`config.mk`:
```
export PLATFORM = asap7
export DESIGN_NAME = instr_sequencer
export DESIGN_NICKNAME = d
export VERILOG_FILES = /design/src/rtl/instr_sequencer.sv
export SDC_FILE = /design/constraint.sdc
export NUM_CORES = 1
export LEC_CHECK = 0
export BUFFER_PORTS_ARGS = -buffer_cell BUFx4_ASAP7_75t_R
export CAP_MARGIN = 20
export CORE_MARGIN = 1
export CORE_UTILIZATION = 55
export CORNER = TC
export CTS_BUF_LIST = BUFx4_ASAP7_75t_R BUFx8_ASAP7_75t_R
export CTS_CLUSTER_DIAMETER = 10
export DETAILED_ROUTE_END_ITERATION = 10
export PLACE_DENSITY = 0.88
export SLEW_MARGIN = 15
export SYNTH_ARGS = -nofsm -noshare
export SYNTH_HDL_FRONTEND = slang
export SYNTH_SLANG_ARGS = --single-unit
```
`constraint.sdc`:
```
# times in ps, capacitances in fF
create_clock -name clk -period 509 [get_ports clk]
set_clock_uncertainty 5 [all_clocks]
set_input_delay 25.45 -clock clk [delete_from_list [all_inputs] [get_ports clk]]
set_output_delay 25.45 -clock clk [all_outputs]
set_load 0.5 [all_outputs]
```
`src/rtl/instr_sequencer.sv`:
```
// -----------------------------------------------------------------------------
// instr_sequencer
// Multi-cycle instruction sequencer. It steps through
// IDLE -> FETCH -> DECODE -> EXEC -> (MEM) -> (WB) -> FETCH and drives the
// datapath enables for the decoded instruction class. Memory waits in FETCH
// and MEM are bounded by TIMEOUT. HALT and ERR are terminal until rst.
//
// Parameters
//   TIMEOUT : maximum consecutive mem_ready-low cycles in FETCH/MEM (1..255)
//   CNT_W   : width of the retired-instruction counter
//
// Ports
//   clk, rst            : clock, asynchronous active-high reset
//   start_i             : level, leaves IDLE
//   op_class_i[2:0]     : 0 ALU, 1 LOAD, 2 STORE, 3 BRANCH, 4 HALT, 5-7 illegal
//   branch_taken_i      : branch condition, used in EXEC
//   mem_ready_i         : memory completion strobe
//   mem_req_o, mem_we_o : memory request / write enable
//   ir_load_o, pc_inc_o, pc_load_o, alu_en_o, flag_en_o, rf_we_o, rf_wsel_o
//                       : datapath enables (rf_wsel 0 = ALU, 1 = memory data)
//   state_o[2:0]        : current state encoding
//   busy_o, halted_o, err_o : status
//   instr_count_o       : saturating retired-instruction count
// -----------------------------------------------------------------------------
module instr_sequencer #(
  parameter int TIMEOUT = 15,
  parameter int CNT_W   = 16
) (
  input  logic             clk,
  input  logic             rst,
  input  logic             start_i,
  input  logic [2:0]       op_class_i,
  input  logic             branch_taken_i,
  input  logic             mem_ready_i,
  output logic             mem_req_o,
  output logic             mem_we_o,
  output logic             ir_load_o,
  output logic             pc_inc_o,
  output logic             pc_load_o,
  output logic             alu_en_o,
  output logic             flag_en_o,
  output logic             rf_we_o,
  output logic             rf_wsel_o,
  output logic [2:0]       state_o,
  output logic             busy_o,
  output logic             halted_o,
  output logic             err_o,
  output logic [CNT_W-1:0] instr_count_o
);

  typedef enum logic [2:0] {
    S_IDLE   = 3'd0,
    S_FETCH  = 3'd1,
    S_DECODE = 3'd2,
    S_EXEC   = 3'd3,
    S_MEM    = 3'd4,
    S_WB     = 3'd5,
    S_HALT   = 3'd6,
    S_ERR    = 3'd7
  } state_t;

  localparam logic [2:0] C_ALU    = 3'd0;
  localparam logic [2:0] C_LOAD   = 3'd1;
  localparam logic [2:0] C_STORE  = 3'd2;
  localparam logic [2:0] C_BRANCH = 3'd3;
  localparam logic [2:0] C_HALT   = 3'd4;

  // Wait counter value of the last permitted mem_ready-low cycle.
  localparam logic [7:0] WAIT_LAST = 8'(TIMEOUT - 1);

  state_t             state_q;
  logic [2:0]         class_q;
  logic [7:0]         wait_q;
  logic [CNT_W-1:0]   cnt_q;

  // Saturating increment of the retirement counter.
  function automatic logic [CNT_W-1:0] sat_inc(input logic [CNT_W-1:0] v);
    if (v == {CNT_W{1'b1}}) begin
      return v;
    end else begin
      return v + {{(CNT_W-1){1'b0}}, 1'b1};
    end
  endfunction

  // FSM: state, latched class, memory wait counter and retirement counter.
  always_ff @(posedge clk or posedge rst) begin
    if (rst) begin
      state_q <= S_IDLE;
      class_q <= 3'd0;
      wait_q  <= 8'd0;
      cnt_q   <= '0;
    end else begin
      case (state_q)
        S_IDLE: begin
          if (start_i) begin
            state_q <= S_FETCH;
            wait_q  <= 8'd0;
          end
        end
        S_FETCH: begin
          // mem_ready on the limit cycle wins over the timeout.
          if (mem_ready_i) begin
            state_q <= S_DECODE;
          end else if (wait_q == WAIT_LAST) begin
            state_q <= S_ERR;
          end else begin
            wait_q <= wait_q + 8'd1;
          end
        end
        S_DECODE: begin
          class_q <= op_class_i;
          case (op_class_i)
            C_ALU, C_LOAD, C_STORE, C_BRANCH: state_q <= S_EXEC;
            C_HALT: begin
              state_q <= S_HALT;
              cnt_q   <= sat_inc(cnt_q);
            end
            default: state_q <= S_ERR;
          endcase
        end
        S_EXEC: begin
          case (class_q)
            C_BRANCH: begin
              state_q <= S_FETCH;
              wait_q  <= 8'd0;
              cnt_q   <= sat_inc(cnt_q);
            end
            C_ALU: state_q <= S_WB;
            C_LOAD, C_STORE: begin
              state_q <= S_MEM;
              wait_q  <= 8'd0;
            end
            default: state_q <= S_ERR;
          endcase
        end
        S_MEM: begin
          if (mem_ready_i) begin
            if (class_q == C_STORE) begin
              state_q <= S_FETCH;
              wait_q  <= 8'd0;
              cnt_q   <= sat_inc(cnt_q);
            end else begin
              state_q <= S_WB;
            end
          end else if (wait_q == WAIT_LAST) begin
            state_q <= S_ERR;
          end else begin
            wait_q <= wait_q + 8'd1;
          end
        end
        S_WB: begin
          state_q <= S_FETCH;
          wait_q  <= 8'd0;
          cnt_q   <= sat_inc(cnt_q);
        end
        S_HALT:  state_q <= S_HALT;
        S_ERR:   state_q <= S_ERR;
        default: state_q <= S_ERR;
      endcase
    end
  end

  // Output decode from state, latched class and current inputs; each enable
  // belongs to exactly one state so none can be active in two states.
  always_comb begin
    mem_req_o = 1'b0;
    mem_we_o  = 1'b0;
    ir_load_o = 1'b0;
    pc_inc_o  = 1'b0;
    pc_load_o = 1'b0;
    alu_en_o  = 1'b0;
    flag_en_o = 1'b0;
    rf_we_o   = 1'b0;
    rf_wsel_o = 1'b0;
    busy_o    = 1'b0;
    halted_o  = 1'b0;
    err_o     = 1'b0;
    case (state_q)
      S_FETCH: begin
        busy_o    = 1'b1;
        mem_req_o = 1'b1;
        ir_load_o = mem_ready_i;
        pc_inc_o  = mem_ready_i;
      end
      S_DECODE: busy_o = 1'b1;
      S_EXEC: begin
        busy_o    = 1'b1;
        alu_en_o  = 1'b1;
        flag_en_o = (class_q == C_ALU);
        pc_load_o = (class_q == C_BRANCH) && branch_taken_i;
      end
      S_MEM: begin
        busy_o    = 1'b1;
        mem_req_o = 1'b1;
        mem_we_o  = (class_q == C_STORE);
      end
      S_WB: begin
        busy_o    = 1'b1;
        rf_we_o   = 1'b1;
        rf_wsel_o = (class_q == C_LOAD);
      end
      S_HALT:  halted_o = 1'b1;
      S_ERR:   err_o    = 1'b1;
      default: busy_o   = 1'b0;
    endcase
  end

  assign state_o       = state_q;
  assign instr_count_o = cnt_q;

endmodule

```
`asap7_excerpts/config.mk`:
```
# Excerpt of asap7/config.mk
# The design's config.mk overrides what is set with ?=.
export DONT_USE_CELLS          = *x1p*_ASAP7* *xp*_ASAP7*
export DONT_USE_CELLS          += SDF* ICG*
export PLACE_DENSITY ?= 0.60
export MIN_ROUTING_LAYER       ?= M2
export MIN_CLK_ROUTING_LAYER   ?= M4
export MAX_ROUTING_LAYER       ?= M7
```
`asap7_excerpts/tech.lef`:
```
# Excerpt of asap7/lef/asap7_tech_1x_201209.lef
LAYER M2
  TYPE ROUTING ;
  DIRECTION HORIZONTAL ;
  WIDTH 0.018 ;
  PITCH 0.045 0.036 ;
END M2
LAYER M3
  TYPE ROUTING ;
  DIRECTION VERTICAL ;
  PITCH 0.036 ;
  WIDTH 0.018 ;
END M3
LAYER M4
  TYPE ROUTING ;
  DIRECTION HORIZONTAL ;
  PITCH 0.048 ;
  WIDTH 0.024 ;
END M4
LAYER M5
  TYPE ROUTING ;
  DIRECTION VERTICAL ;
  PITCH 0.048 ;
  WIDTH 0.024 ;
END M5
LAYER M6
  TYPE ROUTING ;
  DIRECTION HORIZONTAL ;
  PITCH 0.064 ;
  WIDTH 0.032 ;
END M6
LAYER M7
  TYPE ROUTING ;
  DIRECTION VERTICAL ;
  PITCH 0.064 ;
  WIDTH 0.032 ;
  TYPE ROUTING ;
  DIRECTION VERTICAL ;
END M7
# Excerpt of asap7/lef/asap7sc7p5t_28_R_1x_220121a.lef
SITE asap7sc7p5t
  CLASS CORE ;
  SIZE 0.054 BY 0.270 ;
END asap7sc7p5t
```
`asap7_excerpts/setRC.tcl`:
```
# Excerpt of asap7/setRC.tcl
# kohm/um and fF/um, for estimates until the routed wires are extracted.
set_layer_rc -layer M2 -resistance 4.62311E-02 -capacitance 1.84542E-01
set_layer_rc -layer M3 -resistance 3.63251E-02 -capacitance 1.53955E-01
set_layer_rc -layer M4 -resistance 2.03083E-02 -capacitance 1.89434E-01
set_layer_rc -layer M5 -resistance 1.93005E-02 -capacitance 1.71593E-01
set_layer_rc -layer M6 -resistance 1.18619E-02 -capacitance 1.76146E-01
set_layer_rc -layer M7 -resistance 1.25311E-02 -capacitance 1.47030E-01
set_wire_rc -signal -resistance 3.23151E-02 -capacitance 1.73323E-01
set_wire_rc -clock -resistance 5.13971E-02 -capacitance 1.44549E-01
```
`asap7_excerpts/cells.lib`:
```
/* An excerpt, not the whole library; the values are those that the flow read. It holds, for a
   selection of cell families, the type with the most instances after synthesis of the first run. It
   also covers part of the worst setup path after layout of the first run. Some of that path's arcs
   have their delay table, with only the index points near the path's slews and loads. Of an arc's
   conditions, only those that set its delay on the path are kept. Units and nominal conditions, the
   same in each file, are given once. Everything else is left out. */
/* asap7/lib/NLDM/asap7sc7p5t_AO_RVT_TT_nldm_211120.lib.gz */
library (asap7sc7p5t_AO_RVT_TT_nldm_211120) {
  delay_model : table_lookup;
  capacitive_load_unit (1,ff);
  leakage_power_unit : "1pW";
  time_unit : "1ps";
  voltage_unit : "1V";
  nom_temperature : 25;
  nom_voltage : 0.7;
  operating_conditions (PVT_0P7V_25C) {
    process : 1;
    temperature : 25;
    voltage : 0.7;
  }
  lu_table_template (delay_template_7x7_x1) {
    variable_1 : input_net_transition;
    variable_2 : total_output_net_capacitance;
  }
  cell (AO21x1_ASAP7_75t_R) {
    area : 0.08748;
    leakage_power () {
      value : 121.333;
    }
    pin (Y) {
      direction : output;
      function : "(A1 * A2) + (B)";
      max_capacitance : 46.08;
    }
    pin (A1) {
      direction : input;
      capacitance : 0.556025;
    }
    pin (A2) {
      direction : input;
      capacitance : 0.57002;
    }
    pin (B) {
      direction : input;
      capacitance : 0.570737;
    }
  }
  cell (AOI21x1_ASAP7_75t_R) {
    area : 0.11664;
    pin (Y) {
      direction : output;
      function : "(!A1 * !B) + (!A2 * !B)";
      max_capacitance : 23.04;
      timing () {
        related_pin : "A2";
        timing_sense : negative_unate;
        timing_type : combinational;
        cell_rise (delay_template_7x7_x1) {
          index_1 ("5, 10, 20, 40");
          index_2 ("0.36, 0.72, 1.44");
          values ( \
            "8.81627, 10.2534, 13.0825", \
            "10.205, 11.6247, 14.4887", \
            "12.4691, 14.1163, 17.1697", \
            "15.6743, 17.6764, 21.3561" \
          );
        }
      }
    }
    pin (A1) {
      direction : input;
      capacitance : 1.11252;
    }
    pin (A2) {
      direction : input;
      capacitance : 0.963289;
    }
    pin (B) {
      direction : input;
      capacitance : 1.13437;
    }
  }
}
/* asap7/lib/NLDM/asap7sc7p5t_INVBUF_RVT_TT_nldm_220122.lib.gz */
library (asap7sc7p5t_INVBUF_RVT_TT_nldm_211120) {
  cell (INVx1_ASAP7_75t_R) {
    area : 0.04374;
    leakage_power () {
      value : 51.1588;
    }
    pin (Y) {
      direction : output;
      function : "!A";
      max_capacitance : 46.08;
    }
    pin (A) {
      direction : input;
      capacitance : 0.619928;
    }
  }
}
/* asap7/lib/NLDM/asap7sc7p5t_OA_RVT_TT_nldm_211120.lib.gz */
library (asap7sc7p5t_OA_RVT_TT_nldm_211120) {
  lu_table_template (delay_template_7x7_x1) {
    variable_1 : input_net_transition;
    variable_2 : total_output_net_capacitance;
  }
  cell (OAI21x1_ASAP7_75t_R) {
    area : 0.11664;
    pin (Y) {
      direction : output;
      function : "(!A1 * !A2) + (!B)";
      max_capacitance : 46.08;
      timing () {
        related_pin : "B";
        timing_sense : negative_unate;
        timing_type : combinational;
        when : "(!A1 * A2)";
        cell_fall (delay_template_7x7_x1) {
          index_1 ("20, 40, 80");
          index_2 ("2.88, 5.76, 11.52");
          values ( \
            "19.373, 27.5656, 44.0847", \
            "25.0625, 34.3845, 50.7779", \
            "32.9824, 45.1841, 64.108" \
          );
        }
      }
    }
    pin (A1) {
      direction : input;
      capacitance : 1.1124;
    }
    pin (A2) {
      direction : input;
      capacitance : 0.952497;
    }
    pin (B) {
      direction : input;
      capacitance : 1.25069;
    }
  }
}
/* asap7/lib/NLDM/asap7sc7p5t_SEQ_RVT_TT_nldm_220123.lib */
library (asap7sc7p5t_SEQ_RVT_TT_nldm_220123) {
  lu_table_template (delay_template_7x7) {
    variable_1 : input_net_transition;
    variable_2 : total_output_net_capacitance;
  }
  cell (DFFASRHQNx1_ASAP7_75t_R) {
    area : 0.37908;
    leakage_power () {
      value : 288.555;
    }
    pin (QN) {
      direction : output;
      function : "IQN";
      max_capacitance : 46.08;
      timing () {
        related_pin : "CLK";
        timing_sense : non_unate;
        timing_type : rising_edge;
        cell_fall (delay_template_7x7) {
          index_1 ("10, 20, 40");
          index_2 ("5.76, 11.52, 23.04");
          values ( \
            "82.3745, 103.994, 142.767", \
            "85.7377, 107.359, 146.133", \
            "91.4094, 113.046, 151.79" \
          );
        }
      }
    }
    pin (CLK) {
      direction : input;
      capacitance : 0.462899;
    }
    pin (D) {
      direction : input;
      capacitance : 0.561679;
    }
    pin (RESETN) {
      direction : input;
      capacitance : 0.73979;
    }
    pin (SETN) {
      direction : input;
      capacitance : 1.07945;
    }
    ff (IQN,IQNN) {
      clear : "!SETN";
      clocked_on : "CLK";
      next_state : "!D";
      preset : "!RESETN";
    }
  }
}
/* asap7/lib/NLDM/asap7sc7p5t_SIMPLE_RVT_TT_nldm_211120.lib.gz */
library (asap7sc7p5t_SIMPLE_RVT_TT_nldm_211120) {
  lu_table_template (delay_template_7x7_x1) {
    variable_1 : input_net_transition;
    variable_2 : total_output_net_capacitance;
  }
  cell (AND3x1_ASAP7_75t_R) {
    area : 0.08748;
    leakage_power () {
      value : 100.76;
    }
    pin (Y) {
      direction : output;
      function : "(A * B * C)";
      max_capacitance : 46.08;
    }
    pin (A) {
      direction : input;
      capacitance : 0.589755;
    }
    pin (B) {
      direction : input;
      capacitance : 0.553015;
    }
    pin (C) {
      direction : input;
      capacitance : 0.55229;
    }
  }
  cell (NAND2x1_ASAP7_75t_R) {
    area : 0.08748;
    pin (Y) {
      direction : output;
      function : "(!A) + (!B)";
      max_capacitance : 46.08;
      timing () {
        related_pin : "A";
        timing_sense : negative_unate;
        timing_type : combinational;
        cell_rise (delay_template_7x7_x1) {
          index_1 ("40, 80, 160");
          index_2 ("1.44, 2.88, 5.76");
          values ( \
            "25.3203, 32.1452, 43.7216", \
            "34.8475, 43.9521, 58.3469", \
            "48.1528, 60.5689, 80.4883" \
          );
        }
      }
    }
    pin (A) {
      direction : input;
      capacitance : 0.990183;
    }
    pin (B) {
      direction : input;
      capacitance : 0.990331;
    }
  }
  cell (OR3x1_ASAP7_75t_R) {
    area : 0.08748;
    leakage_power () {
      value : 98.7865;
    }
    pin (Y) {
      direction : output;
      function : "(A) + (B) + (C)";
      max_capacitance : 46.08;
      timing () {
        related_pin : "C";
        timing_sense : positive_unate;
        timing_type : combinational;
        cell_rise (delay_template_7x7_x1) {
          index_1 ("40, 80");
          index_2 ("1.44, 2.88, 5.76");
          values ( \
            "26.787, 32.7036, 44.2243", \
            "32.863, 38.6719, 50.3791" \
          );
        }
      }
    }
    pin (A) {
      direction : input;
      capacitance : 0.591509;
    }
    pin (B) {
      direction : input;
      capacitance : 0.553062;
    }
    pin (C) {
      direction : input;
      capacitance : 0.553348;
    }
  }
}
```
# ---- Word level (Yosys, flattened, before mapping)
# Index checks and enable logic that the tools add are counted.
dict set report word_totals {
  out_inout_bits 31
  ff_bits 30
}
dict set report classes {
  addsub 2
  muxes 32
  eq_ne 24
  n_reduce_logical 13
}
# operator count
set ops {}
lappend ops {{16-bit 2-to-1 mux} 5}
lappend ops {{16-bit case mux with 4 select lines} 1}
lappend ops {{8-bit 2-to-1 mux} 6}
lappend ops {{8-bit case mux with 5 select lines} 1}
lappend ops {{3-bit case mux with 8 select lines} 1}
lappend ops {{3-bit by 2-bit == test with 1-bit output (second input constant)} 6}
lappend ops {{16-bit by 1-bit adder with 16-bit output (second input constant)} 1}
lappend ops {{16-bit == test (second input constant)} 1}
lappend ops {{3-bit == test (second input constant)} 5}
lappend ops {{3-bit 2-to-1 mux} 5}
lappend ops {{2-bit != test (second input constant)} 6}
lappend ops {{1-bit 2-to-1 mux} 11}
lappend ops {{5-bit AND reduction} 2}
lappend ops {{3-bit by 1-bit == test with 1-bit output (second input constant)} 3}
lappend ops {{3-bit zero test} 3}
lappend ops {{3-bit case mux with 3 select lines} 1}
lappend ops {{8-bit by 1-bit adder with 8-bit output (second input constant)} 1}
lappend ops {{8-bit by 4-bit == test with 1-bit output (second input constant)} 1}
lappend ops {{3-bit case mux with 2 select lines} 1}
lappend ops {{5-bit nonzero test} 1}
lappend ops {{5-bit OR reduction} 1}
lappend ops {{4-bit nonzero test} 1}
lappend ops {{2-bit OR reduction} 2}
lappend ops {{4-bit OR reduction} 1}
lappend ops {{other kinds (4)} 4}

# ---- Logic depth before layout (Yosys ltp)
# Gate-level depths: netlist of the first run.
dict set report depth {
  word_depth 5
  ltp_mapped 8
}

# ---- Least setup slack after synthesis of the first run
# OpenSTA, ideal clock, no wires.
dict set report synth_timing {
  kind {reg-to-reg}
  from {reg cnt_q[5] (netlist: instr_count_o[5])}
  to {reg cnt_q[10] (netlist: instr_count_o[10])}
  synth_period_minus_slack_ps 317.3
  setup_time_ps 28.6
  setup_slack_ps 191.7
  t_arrival_ps 283.7
  path_stages_with_launch 8
  t_required_ps 475.4
  path_cell_list {DFFASRHQNx1 -> OR4x1 -> OR3x1 -> OR4x1 -> OA22x2 -> BUFx6f -> AND2x2 -> XNOR2x1}
}
dict set report synth_between {
  elab_chain_cells 5
}
# element line
set synth_rtl {}
lappend synth_rtl {{start: declaration} 74} ;# logic [CNT_W-1:0] cnt_q;
lappend synth_rtl {{start signal: assignment} 116} ;# cnt_q <= sat_inc(cnt_q);
lappend synth_rtl {{start signal: assignment} 126} ;# cnt_q <= sat_inc(cnt_q);
lappend synth_rtl {{start signal: assignment} 141} ;# cnt_q <= sat_inc(cnt_q);
lappend synth_rtl {{16-bit by 1-bit adder with 16-bit output or 16-bit == test (tied branches)} {81, 78}}
lappend synth_rtl {{16-bit 2-to-1 mux *} 78} ;# if (v == {CNT_W{1'b1}}) begin
lappend synth_rtl {{16-bit 2-to-1 mux} 138} ;# if (class_q == C_STORE) begin
lappend synth_rtl {{16-bit 2-to-1 mux} 137} ;# if (mem_ready_i) begin
lappend synth_rtl {{16-bit case mux with 4 select lines *} 93} ;# case (state_q)
# Every way passes the cells marked *; elsewhere a longest branch is shown, timed or not. The select of a mux whose other input is x is not followed.
# A chain may end at the register's enable or synchronous reset.

# ---- Final worst setup path of the first run
dict set report layout_timing {
  from {reg state_q[1] (netlist: state_o[1])}
  to {reg wait_q[4]}
}
dict set report layout_between {
  elab_chain_cells 3
}
# element line
set layout_rtl {}
lappend layout_rtl {{start: declaration} 71} ;# state_t state_q;
lappend layout_rtl {{start signal: assignment} 88} ;# state_q <= S_IDLE;
lappend layout_rtl {{start signal: assignment} 96} ;# state_q <= S_FETCH;
lappend layout_rtl {{start signal: assignment} 103} ;# state_q <= S_DECODE;
lappend layout_rtl {{3-bit == test, or another cell as far along} 93}
lappend layout_rtl {{3-bit != test (no line), or another cell as far along} -}
lappend layout_rtl {{5-bit AND reduction (no line)} -}
lappend layout_rtl {{end signal: assignment} 107} ;# wait_q <= wait_q + 8'd1;
lappend layout_rtl {{end signal: assignment} 148} ;# wait_q <= wait_q + 8'd1;
lappend layout_rtl {{end: declaration} 73} ;# logic [7:0] wait_q;
# Several ways; a longest one is shown, not always the timed one.

# ---- The excerpt's cells in the synthesized netlist of the first run
# cell_type count area_um2
set synth_cells_by_type {}
lappend synth_cells_by_type {INVx1 33 1.443}
lappend synth_cells_by_type {DFFASRHQNx1 30 11.372}
lappend synth_cells_by_type {OR3x1 17 1.487}
lappend synth_cells_by_type {AND3x1 13 1.137}
lappend synth_cells_by_type {AO21x1 10 0.875}
lappend synth_cells_by_type {OAI21x1 6 0.700}
lappend synth_cells_by_type {NAND2x1 6 0.525}
lappend synth_cells_by_type {AOI21x1 5 0.583}
lappend synth_cells_by_type {{types not in the excerpt (31)} 84 9.783}
lappend synth_cells_by_type {{all cells} 204 27.906}

# ---- Worst setup path after layout of the first run, arc by arc
# Extracted parasitics: loads include the wires, and delays are computed at the effective capacitance, not at the whole load.
dict set report layout_launch {
  kind {reg-to-reg}
  launch_clk_at_ps 53.8
}
# cell_type arc edge_in_out input_wire_delay_ps input_slew_ps fanout load_cap_fF cell_delay_ps
set layout_path_arcs {}
lappend layout_path_arcs {DFFASRHQNx1 {CLK to QN} {rise to fall} 0.0 19.8 16 15.14 118.4}
lappend layout_path_arcs {NAND2x1 {A to Y} {fall to rise} 1.6 122.2 2 1.64 43.3}
lappend layout_path_arcs {OR3x1 {C to Y} {rise to rise} 0.1 44.7 2 2.15 30.4}
lappend layout_path_arcs {OAI21x1 {B to Y} {rise to fall} 0.1 23.7 3 3.88 23.3}
lappend layout_path_arcs {OR3x1 {B to Y} {fall to fall} 0.2 49.0 7 6.23 58.2}
lappend layout_path_arcs {OR3x1 {B to Y} {fall to fall} 0.6 50.5 1 1.09 39.1}
lappend layout_path_arcs {AOI21x1 {A2 to Y} {fall to rise} 0.1 15.2 1 0.63 12.5}
dict set report layout_capture {
  t_arrival_ps 381.8
  t_required_ps 541.1
  setup_slack_ps 159.4
}

==> results of run 1 <==
## synth_stat cells (all sizes together)
| master | instances | share of area |
|---|---|---|
| AND2 | 6 | 0.019 |
| AND3 | 14 | 0.044 |
| AND4 | 10 | 0.038 |
| AND5 | 3 | 0.013 |
| AO21 | 11 | 0.035 |
| AO22 | 1 | 0.0047 |
| AO221 | 1 | 0.0052 |
| AO32 | 1 | 0.0042 |
| AOI21 | 5 | 0.021 |
| AOI211 | 1 | 0.0063 |
| BUF | 7 | 0.026 |
| DFFASRHQN | 30 | 0.41 |
| INV | 36 | 0.061 |
| NAND2 | 6 | 0.019 |
| NOR2 | 9 | 0.028 |
| NOR3 | 1 | 0.010 |
| OA21 | 8 | 0.029 |
| OA211 | 3 | 0.013 |
| OA22 | 1 | 0.0052 |
| OAI21 | 6 | 0.025 |
| OAI22 | 2 | 0.010 |
| OR2 | 6 | 0.020 |
| OR3 | 17 | 0.053 |
| OR4 | 3 | 0.011 |
| OR5 | 1 | 0.0042 |
| TIEHI | 1 | 0.0016 |
| XNOR2 | 14 | 0.085 |
## layout make-up
cell class / count / area, um2 / area share
clock buffers: 7 / 0.7144 / 0.02063
inverters: 36 / 1.706 / 0.04926
multi-input cells: 130 / 14.06 / 0.4059
flip-flops and latches: 30 / 11.37 / 0.3284
repair buffers: 39 / 3.951 / 0.1141
well taps: 52 / 1.516 / 0.04379
tie cells: 30 / 1.312 / 0.03789
## report_power, final
group / total (mW) / internal (mW) / switching [mW]
Sequential: 0.108 / 0.0744 / 0.0334
Clock: 0.0465 / 0.0246 / 0.0219
Combinational: 0.179 / 0.0915 / 0.0873
## logic make-up after synthesis
kind of cell           Yosys count  synth area share
AND/OR/NAND/NOR                 76            0.2597
buffers and inverters           43           0.08725
AO/OA/AOI/OAI                   40            0.1588
flip-flops                      30            0.4075
XOR/XNOR                        14           0.08516
other                            1          0.001567
## flip-flops by register name, indices dropped and copies added, names as in the netlist
| signal | flops |
|---|---|
| wait_q | 8 |
| state_o | 3 |
| class_q | 3 |
| instr_count_o | 16 |
## worst max path at each step
stage | endpoint | slack, ps | cells after the start
after floorplan | instr_count_o[10]$_DFFE_PP0P_ | 192 | 7
after global placement | wait_q[4]$_DFFE_PP0P_ | 163 | 6
after detailed placement | wait_q[4]$_DFFE_PP0P_ | 157 | 6
after CTS | wait_q[4]$_DFFE_PP0P_ | 161 | 6
after global routing | wait_q[4]$_DFFE_PP0P_ | 150 | 6
final | wait_q[4]$_DFFE_PP0P_ | 159 | 6
## critical path: stages, from the launching register on
cell         delay, ps
DFFASRHQNx1        118
NAND2x1             43
OR3x1               30
OAI21x1             23
OR3x1               58
OR3x1               39
AOI21x1             13
## cell usage in the layout, fill, tap and decap left out, types with 6 or more instances in the layout
cell,count
NOR2x1,9
DFFASRHQNx1,30
OA21x2,8
AND2x2,6
AND4x1,8
AND3x1,13
OAI21x1,6
OR3x1,17
INVx1,33
BUFx4,45
AO21x1,10
TIEHIx1,30
XNOR2x1,9
NAND2x1,6
## through the flow
stage / cell area [um2] / power (mW)
after global routing: 34.63 / 0.3454
after global placement: 33.84 / 0.2852
final: 34.63 / 0.3332
after floorplan: 29.17 / 0.2506
after detailed placement: 33.84 / 0.2862
after CTS: 34.63 / 0.3333
## routing by layer
metal / part of all wire / vias to the layer above / track usage
M7: 0 / - / 0
M6: 0 / 0 / 0
M5: 0.037 / 0 / 0.03153
M4: 0.091 / 24 / 0.02443
M3: 0.49 / 139 / 0.1376
M2: 0.38 / 1122 / 0.1661
M1: - / 778 / -
## repair_timing
item | 4_1_cts | 5_1_grt
hold buffers | 1 | 0
endpoints found under the setup margin | 0 | 0
hold endpoints to repair | 1 | 0
==> results_dict.tcl, run 1 <==
set metrics [dict create \
    status "complete, no violations" \
    vdd_drop_max_v 0.002113 \
    max_cap_violations 0 \
    fmax_mhz 2860 \
    route.m4.wl_um 44 \
    maxSlewViolCount 0 \
    hold_viol_final 0 \
    io_pins 39 \
    die_h_um 9.123 \
    m2Wirelength_um 185 \
    postSynthAreaPerCell_um2 0.1368 \
    route.detailed.wl_per_inst_um 1.500 \
    rrSetupSlack_ps 159 \
    diodes 0 \
    m3WireLength_um 237 \
    viasPerCell 6.367 \
    drtIter0Drc 21 \
    min-delay-start "op_class_i[1]" \
    final_cells 324 \
    cts-resized-gates 0 \
    clk_pin_slew_worst_paths_ps 20 \
    synth.distinct_cells 39 \
    syn_inst 204 \
    fillers 246 \
    rsz0062_at_grt "no" \
    worstSkewPairLatency_ps 54 \
    critical_path.startpoint "state_o[1]$_DFFE_PP0P_" \
    hold_slack_ps 17.06 \
    holdPathEnd "class_q[1]$_DFFE_PP0P_" \
    grt.overflow.total 0 \
    tns_ps 0 \
    root_buffer "BUFx4" \
    pre_cts_slack_ps 156.9 \
    setup.worst_path.class "flop to flop" \
    grt_pass1_vias 1857 \
    grt_pass1_wl_um 808 \
    nets 280 \
    dr.pass1.iters 4 \
    dieArea_um2 83.23 \
    num_vias 2063 \
    yosys_warnings 1 \
    seq_area_frac_synth 0.4075 \
    required_ps 541 \
    track_usage 0.07305 \
    antenna_left 0 \
    fin_util 0.6973 \
    finalSetupViolCount 0 \
    relSlewSlack 0.2315 \
    finalCritPeriodShare 0.6869 \
    tritoncts "built" \
    reg2reg_depth 6 \
    post-cts-setup-buffers 0 \
    finalWeightedCongestion 0.5305 \
    rows 26 \
    hold_path.class "input pin to flop" \
    place_hpwl_um 366.6 \
    drc 0 \
    hold_depth 3 \
    routed_wl_um 486 \
    crit_path_start_kind "flop" \
    drive_gt1_frac 0.3088 \
    cts.sinks 30 \
    setup_ws_ps 159.4 \
    syn_to_final_growth_pct 24.09 \
    r2r-end "wait_q[4]$_DFFE_PP0P_" \
    finalCriticalPeriod_ps 349.6 \
    p_leak_nw 27.63 \
    io_buffers 38 \
    crit_fanout 16 \
    powerDensity_nw_per_um2 9623 \
    worst_pin_slew_ps 245.9 \
    crit_path_end_kind "flop" \
    syn-cell-area_um2 27.91 \
    cts.path.max_buffers 2 \
    die_x_um 9.123 \
    ys_ff_latch 30 \
    start_util 0.5620 \
    cts_max_level 2 \
    timing.rr.start "state_o[1]$_DFFE_PP0P_" \
    worstPathArrival_ps 382 \
    dp.cells 316 \
    core_um2 49.66 \
    numCtsBuffers 5 \
    grt_start_max_net_pins 31 \
]
Note: power is estimated with default switching activity, not from simulation.
==> run 2: changes to the inputs <==
--- a/config.mk
+++ b/config.mk
@@ -8,12 +8,12 @@
 export BUFFER_PORTS_ARGS = -buffer_cell BUFx4_ASAP7_75t_R
 export CAP_MARGIN = 20
 export CORE_MARGIN = 1
-export CORE_UTILIZATION = 55
+export CORE_UTILIZATION = 52
 export CORNER = TC
 export CTS_BUF_LIST = BUFx4_ASAP7_75t_R BUFx8_ASAP7_75t_R
 export CTS_CLUSTER_DIAMETER = 10
 export DETAILED_ROUTE_END_ITERATION = 10
-export PLACE_DENSITY = 0.88
+export PLACE_DENSITY = 0.87
 export SLEW_MARGIN = 15
 export SYNTH_ARGS = -nofsm -noshare
 export SYNTH_HDL_FRONTEND = slang
==> constraint.sdc (replaced) <==
# times in ps, capacitances in fF
create_clock -name clk -period 308 [get_ports clk]
set_clock_uncertainty 5 [all_clocks]
set_input_delay 15.4 -clock clk [delete_from_list [all_inputs] [get_ports clk]]
set_output_delay 15.4 -clock clk [all_outputs]
set_load 0.5 [all_outputs]
==> results_dict.tcl, run 2 (synthesized netlist as in run 1, its figures left out) <==
set metrics [dict create \
    routed_wl_um 572 \
    regArea_um2 11.37 \
    drtIter0Drc 28 \
    die_h_um 9.325 \
    reg2reg_depth 7 \
    hold_path.class "input pin to flop" \
    rrSetupSlack_ps 7 \
    rsz0062_at_grt "no" \
    m2Wirelength_um 201 \
    total_power_mw 0.6182 \
    place_hpwl_um 433.7 \
    worst_pin_slew_ps 93.68 \
    hold_viol_final 0 \
    cts.path.max_buffers 2 \
    multi_input_area_um2 14.22 \
    finalCriticalPeriod_ps 301.2 \
    numCtsBuffers 5 \
    worstPathArrival_ps 332 \
    setup.worst_path.class "flop to flop" \
    route.detailed.wl_per_inst_um 1.580 \
    fin_util 0.7422 \
    route.m4.wl_um 59 \
    drc 0 \
    powerDensity_nw_per_um2 16280 \
    diodes 0 \
    mostFrequentLayoutCell "BUFx4" \
    viasPerCell 6.257 \
    dieArea_um2 86.96 \
    worstSkewPairLatency_ps 54 \
    status "complete, no violations" \
    start_util 0.5453 \
    dr.pass1.iters 4 \
    crit_path_start_kind "flop" \
    holdPathEnd "class_q[1]$_DFFE_PP0P_" \
    io_buffers 38 \
    rows 26 \
    max_cap_violations 0 \
    largest_register_ffs 16 \
    fillers 287 \
    finalWeightedCongestion 0.5551 \
    p_leak_nw 33.09 \
    antenna_left 0 \
    r2r-end "instr_count_o[10]$_DFFE_PP0P_" \
    grt.overflow.total 0 \
    die_x_um 9.325 \
    io_pins 39 \
    track_usage 0.08426 \
    clk_pin_slew_worst_paths_ps 20 \
    hold_depth 3 \
    fmax_mhz 3320 \
    cts.sinks 30 \
    finalCritPeriodShare 0.9779 \
    cts_max_level 2 \
    num_vias 2265 \
    required_ps 339 \
    root_buffer "BUFx4" \
    crit_fanout 7 \
    hold_slack_ps 5.412 \
    finalSetupViolCount 0 \
    grt_pass1_vias 2139 \
    core_um2 51.18 \
    min-delay-start "op_class_i[1]" \
    nets 318 \
    crit_path_end_kind "flop" \
    grt_start_max_net_pins 31 \
    relSlewSlack 0.7073 \
    tritoncts "built" \
    m3WireLength_um 292 \
    vdd_drop_max_v 0.005537 \
    final_cell_mix "BUFx4, BUFx3, INVx1" \
    grt_pass1_wl_um 949 \
    syn_to_final_growth_pct 36.10 \
    drive_gt1_frac 0.3968 \
    maxSlewViolCount 0 \
    timing.rr.start "instr_count_o[6]$_DFFE_PP0P_" \
]
[run 2: layout make-up]
type,count,share of cell area
multi-input cells,131,0.3743
flip-flops and latches,30,0.2994
repair buffers,76,0.1904
inverters,36,0.04491
well taps,52,0.03992
tie cells,30,0.03455
clock buffers,5,0.01344
clock inverters,2,0.003071
[run 2: how the worst max path moves through the flow]
stage                                       startpoint                             to  slack (ps)  cells after the start
after floorplan           instr_count_o[5]$_DFFE_PP0P_  instr_count_o[10]$_DFFE_PP0P_          -9                      7
after global placement    instr_count_o[7]$_DFFE_PP0P_  instr_count_o[13]$_DFFE_PP0P_           8                      6
after detailed placement  instr_count_o[7]$_DFFE_PP0P_  instr_count_o[13]$_DFFE_PP0P_           2                      6
after CTS                 instr_count_o[0]$_DFFE_PP0P_  instr_count_o[13]$_DFFE_PP0P_           3                      6
after global routing      instr_count_o[2]$_DFFE_PP0P_  instr_count_o[10]$_DFFE_PP0P_         0.4                      7
final                     instr_count_o[6]$_DFFE_PP0P_  instr_count_o[10]$_DFFE_PP0P_           7                      7
[run 2: worst max-delay path, stage by stage (launching register included)]
cell,delay [ps]
DFFASRHQNx1,63
OR4x1,41
OR3x1,35
OR4x1,47
OA22x2,37
BUFx3,23
AND2x2,21
XNOR2x1,12
[run 2: repair_timing]
item,in CTS,in global routing
setup buffers,2,8
pin swaps,1,1
cloned,1,0
hold buffers,2,0
endpoints found under the setup margin,2,2
resized for setup,0,1
hold endpoints to repair,25,0
[run 2: per-layer routing]
metal,part of all wire,track usage,up-vias
M6,0,0,0
M2,0.35,0.1844,1221
M3,0.51,0.1683,161
M1,-,-,860
M7,0,0,-
M5,0.033,0.02937,0
M4,0.10,0.03094,23
[run 2: where the power goes]
part           internal (mW)  switching, mW  leakage, nW
Clock                 0.0310         0.0394        0.699
Combinational          0.208          0.189         27.6
Sequential             0.123         0.0285         4.76
[run 2: per-stage QoR]
step                setup WS, ps  TNS, ps  area [um2]  std cells
floorplan                 -9.323   -71.55       29.17        233
global placement           7.972        0       36.17        342
detailed placement         1.704        0       36.17        342
CTS                        2.869        0       37.27        354
global route              0.4079        0       37.98        362
finish                     6.821        0       37.98        362
==> run 3: changes to the inputs <==
--- a/config.mk
+++ b/config.mk
@@ -5,15 +5,15 @@
 export SDC_FILE = /design/constraint.sdc
 export NUM_CORES = 1
 export LEC_CHECK = 0
-export BUFFER_PORTS_ARGS = -buffer_cell BUFx4_ASAP7_75t_R
 export CAP_MARGIN = 20
 export CORE_MARGIN = 1
-export CORE_UTILIZATION = 52
+export CORE_UTILIZATION = 55
 export CORNER = TC
 export CTS_BUF_LIST = BUFx4_ASAP7_75t_R BUFx8_ASAP7_75t_R
 export CTS_CLUSTER_DIAMETER = 10
 export DETAILED_ROUTE_END_ITERATION = 10
-export PLACE_DENSITY = 0.87
+export DONT_BUFFER_PORTS = 1
+export PLACE_DENSITY = 0.84
 export SLEW_MARGIN = 15
 export SYNTH_ARGS = -nofsm -noshare
 export SYNTH_HDL_FRONTEND = slang
==> results_dict.tcl, run 3 (synthesized netlist as in run 1, its figures left out) <==
set metrics [dict create \
    status "complete, no violations" \
    place_hpwl_um 397.4 \
    finalSetupViolCount 0 \
    cts-resized-gates 0 \
    io_buffers 0 \
    required_ps 340 \
    dr.pass1.iters 2 \
    die_x_um 9.123 \
    num_vias 2161 \
    hold_path.class "input pin to flop" \
    grt.overflow.total 0 \
    tritoncts "built" \
    largest_register_ffs 16 \
    relSlewSlack 0.7823 \
    fin_util 0.7014 \
    powerDensity_nw_per_um2 16640 \
    diodes 0 \
    track_usage 0.08134 \
    clk_pin_slew_worst_paths_ps 21 \
    rows 26 \
    core_um2 49.66 \
    timing.rr.start "instr_count_o[6]$_DFFE_PP0P_" \
    worst_pin_slew_ps 69.67 \
    root_buffer "BUFx4" \
    setup.worst_path.class "flop to flop" \
    maxSlewViolCount 0 \
    drc 0 \
    nets 286 \
    die_h_um 9.123 \
    mostFrequentLayoutCell "INVx1" \
    rsz0062_at_grt "yes" \
    max_cap_violations 0 \
    fillers 258 \
    min-delay-start "mem_ready_i" \
    dp.cells 302 \
    numCtsBuffers 5 \
    critical_path.startpoint "instr_count_o[6]$_DFFE_PP0P_" \
    route.detailed.wl_per_inst_um 1.710 \
    vdd_drop_max_v 0.004146 \
    dieArea_um2 83.23 \
    cts_max_level 2 \
    crit_path_start_kind "flop" \
    grt_pass1_wl_um 888 \
    viasPerCell 6.529 \
    p_leak_nw 27.26 \
    routed_wl_um 566 \
    drtIter0Drc 60 \
    finalCriticalPeriod_ps 306.4 \
    cts.path.max_buffers 2 \
    cts.sinks 30 \
    finalWeightedCongestion 0.5222 \
    crit_fanout 7 \
    final_cell_mix "INVx1, DFFASRHQNx1, TIEHIx1" \
    io_pins 39 \
    drive_gt1_frac 0.3262 \
    crit_path_end_kind "flop" \
    grt_pass1_vias 1945 \
    syn_to_final_growth_pct 24.82 \
    hold_viol_final 0 \
    finalCritPeriodShare 0.9950 \
    grt_start_max_net_pins 31 \
    start_util 0.5620 \
    antenna_left 0 \
    fmax_mhz 3263 \
    worstPathArrival_ps 339 \
    worstSkewPairLatency_ps 55 \
    final_cells 331 \
]
run 3: through the flow:
stage	setup slack [ps]	instance area [um2]	hold WS (ps)	setup TNS, ps	power (mW)
after global placement	4.311	32.18	20.44	0	0.4665
after floorplan	-9.323	29.17	18.76	-71.55	0.4141
after global routing	-0.7244	34.83	3.209	-0.7244	0.5993
after CTS	1.315	33.90	3.031	0	0.5684
after detailed placement	3.750	32.18	21.46	0	0.4704
final	1.550	34.83	5.770	0	0.5795
run 3: cell type report:
class,instances,area (um2),share of cell area
clock buffers,6,0.6853,0.01967
clock inverters,2,0.1458,0.004186
inverters,36,1.706,0.04897
multi-input cells,131,14.20,0.4077
flip-flops and latches,30,11.37,0.3265
well taps,52,1.516,0.04353
tie cells,30,1.312,0.03767
repair buffers,44,3.893,0.1118
run 3: path summary, 6_finish.rpt:
| check | to | slack (ps) | depth (start not counted) |
|---|---|---|---|
| max | instr_count_o[13]$_DFFE_PP0P_ | 2 | 6 |
| max reg2reg | instr_count_o[13]$_DFFE_PP0P_ | 2 | 6 |
| min | state_o[2]$_DFFE_PP0P_ | 6 | 2 |
| min in group asynchronous | wait_q[4]$_DFFE_PP0P_ | 9 | 5 |
| max in group asynchronous | instr_count_o[14]$_DFFE_PP0P_ | 244 | 6 |
| min reg2reg | wait_q[7]$_DFFE_PP0P_ | 57 | 1 |
run 3: where the power goes:
| part | total [mW] | internal [mW] | switching (mW) |
|---|---|---|---|
| clock network | 0.0852 | 0.0424 | 0.0428 |
| logic | 0.345 | 0.162 | 0.183 |
| registers | 0.149 | 0.123 | 0.0263 |
| total | 0.579 | 0.327 | 0.252 |
run 3: worst max-delay path, cell delays in order (launching register included):
cell and delay (ps):
DFFASRHQNx1 63, OR4x1 42, OR3x1 35, OR4x1 47
OA22x2 38, AND3x1 27, XNOR2x2 30
run 3: timing repair:
action                                 CTS  global route
cloned                                   1             0
hold buffers                             9             4
setup buffers                            1             4
setup endpoints to repair                1             3
endpoints found under the hold margin    4            10
pin swaps                                1             1
run 3: per-layer routing:
metal | vias up | routed length (um) | GRT usage
M4 | 25 | 66 | 0.03017
M5 | 0 | 21 | 0.03103
M3 | 171 | 288 | 0.1650
M2 | 1170 | 190 | 0.1714
M1 | 795 | - | -
M7 | - | 0 | 0
M6 | 0 | 0 | 0
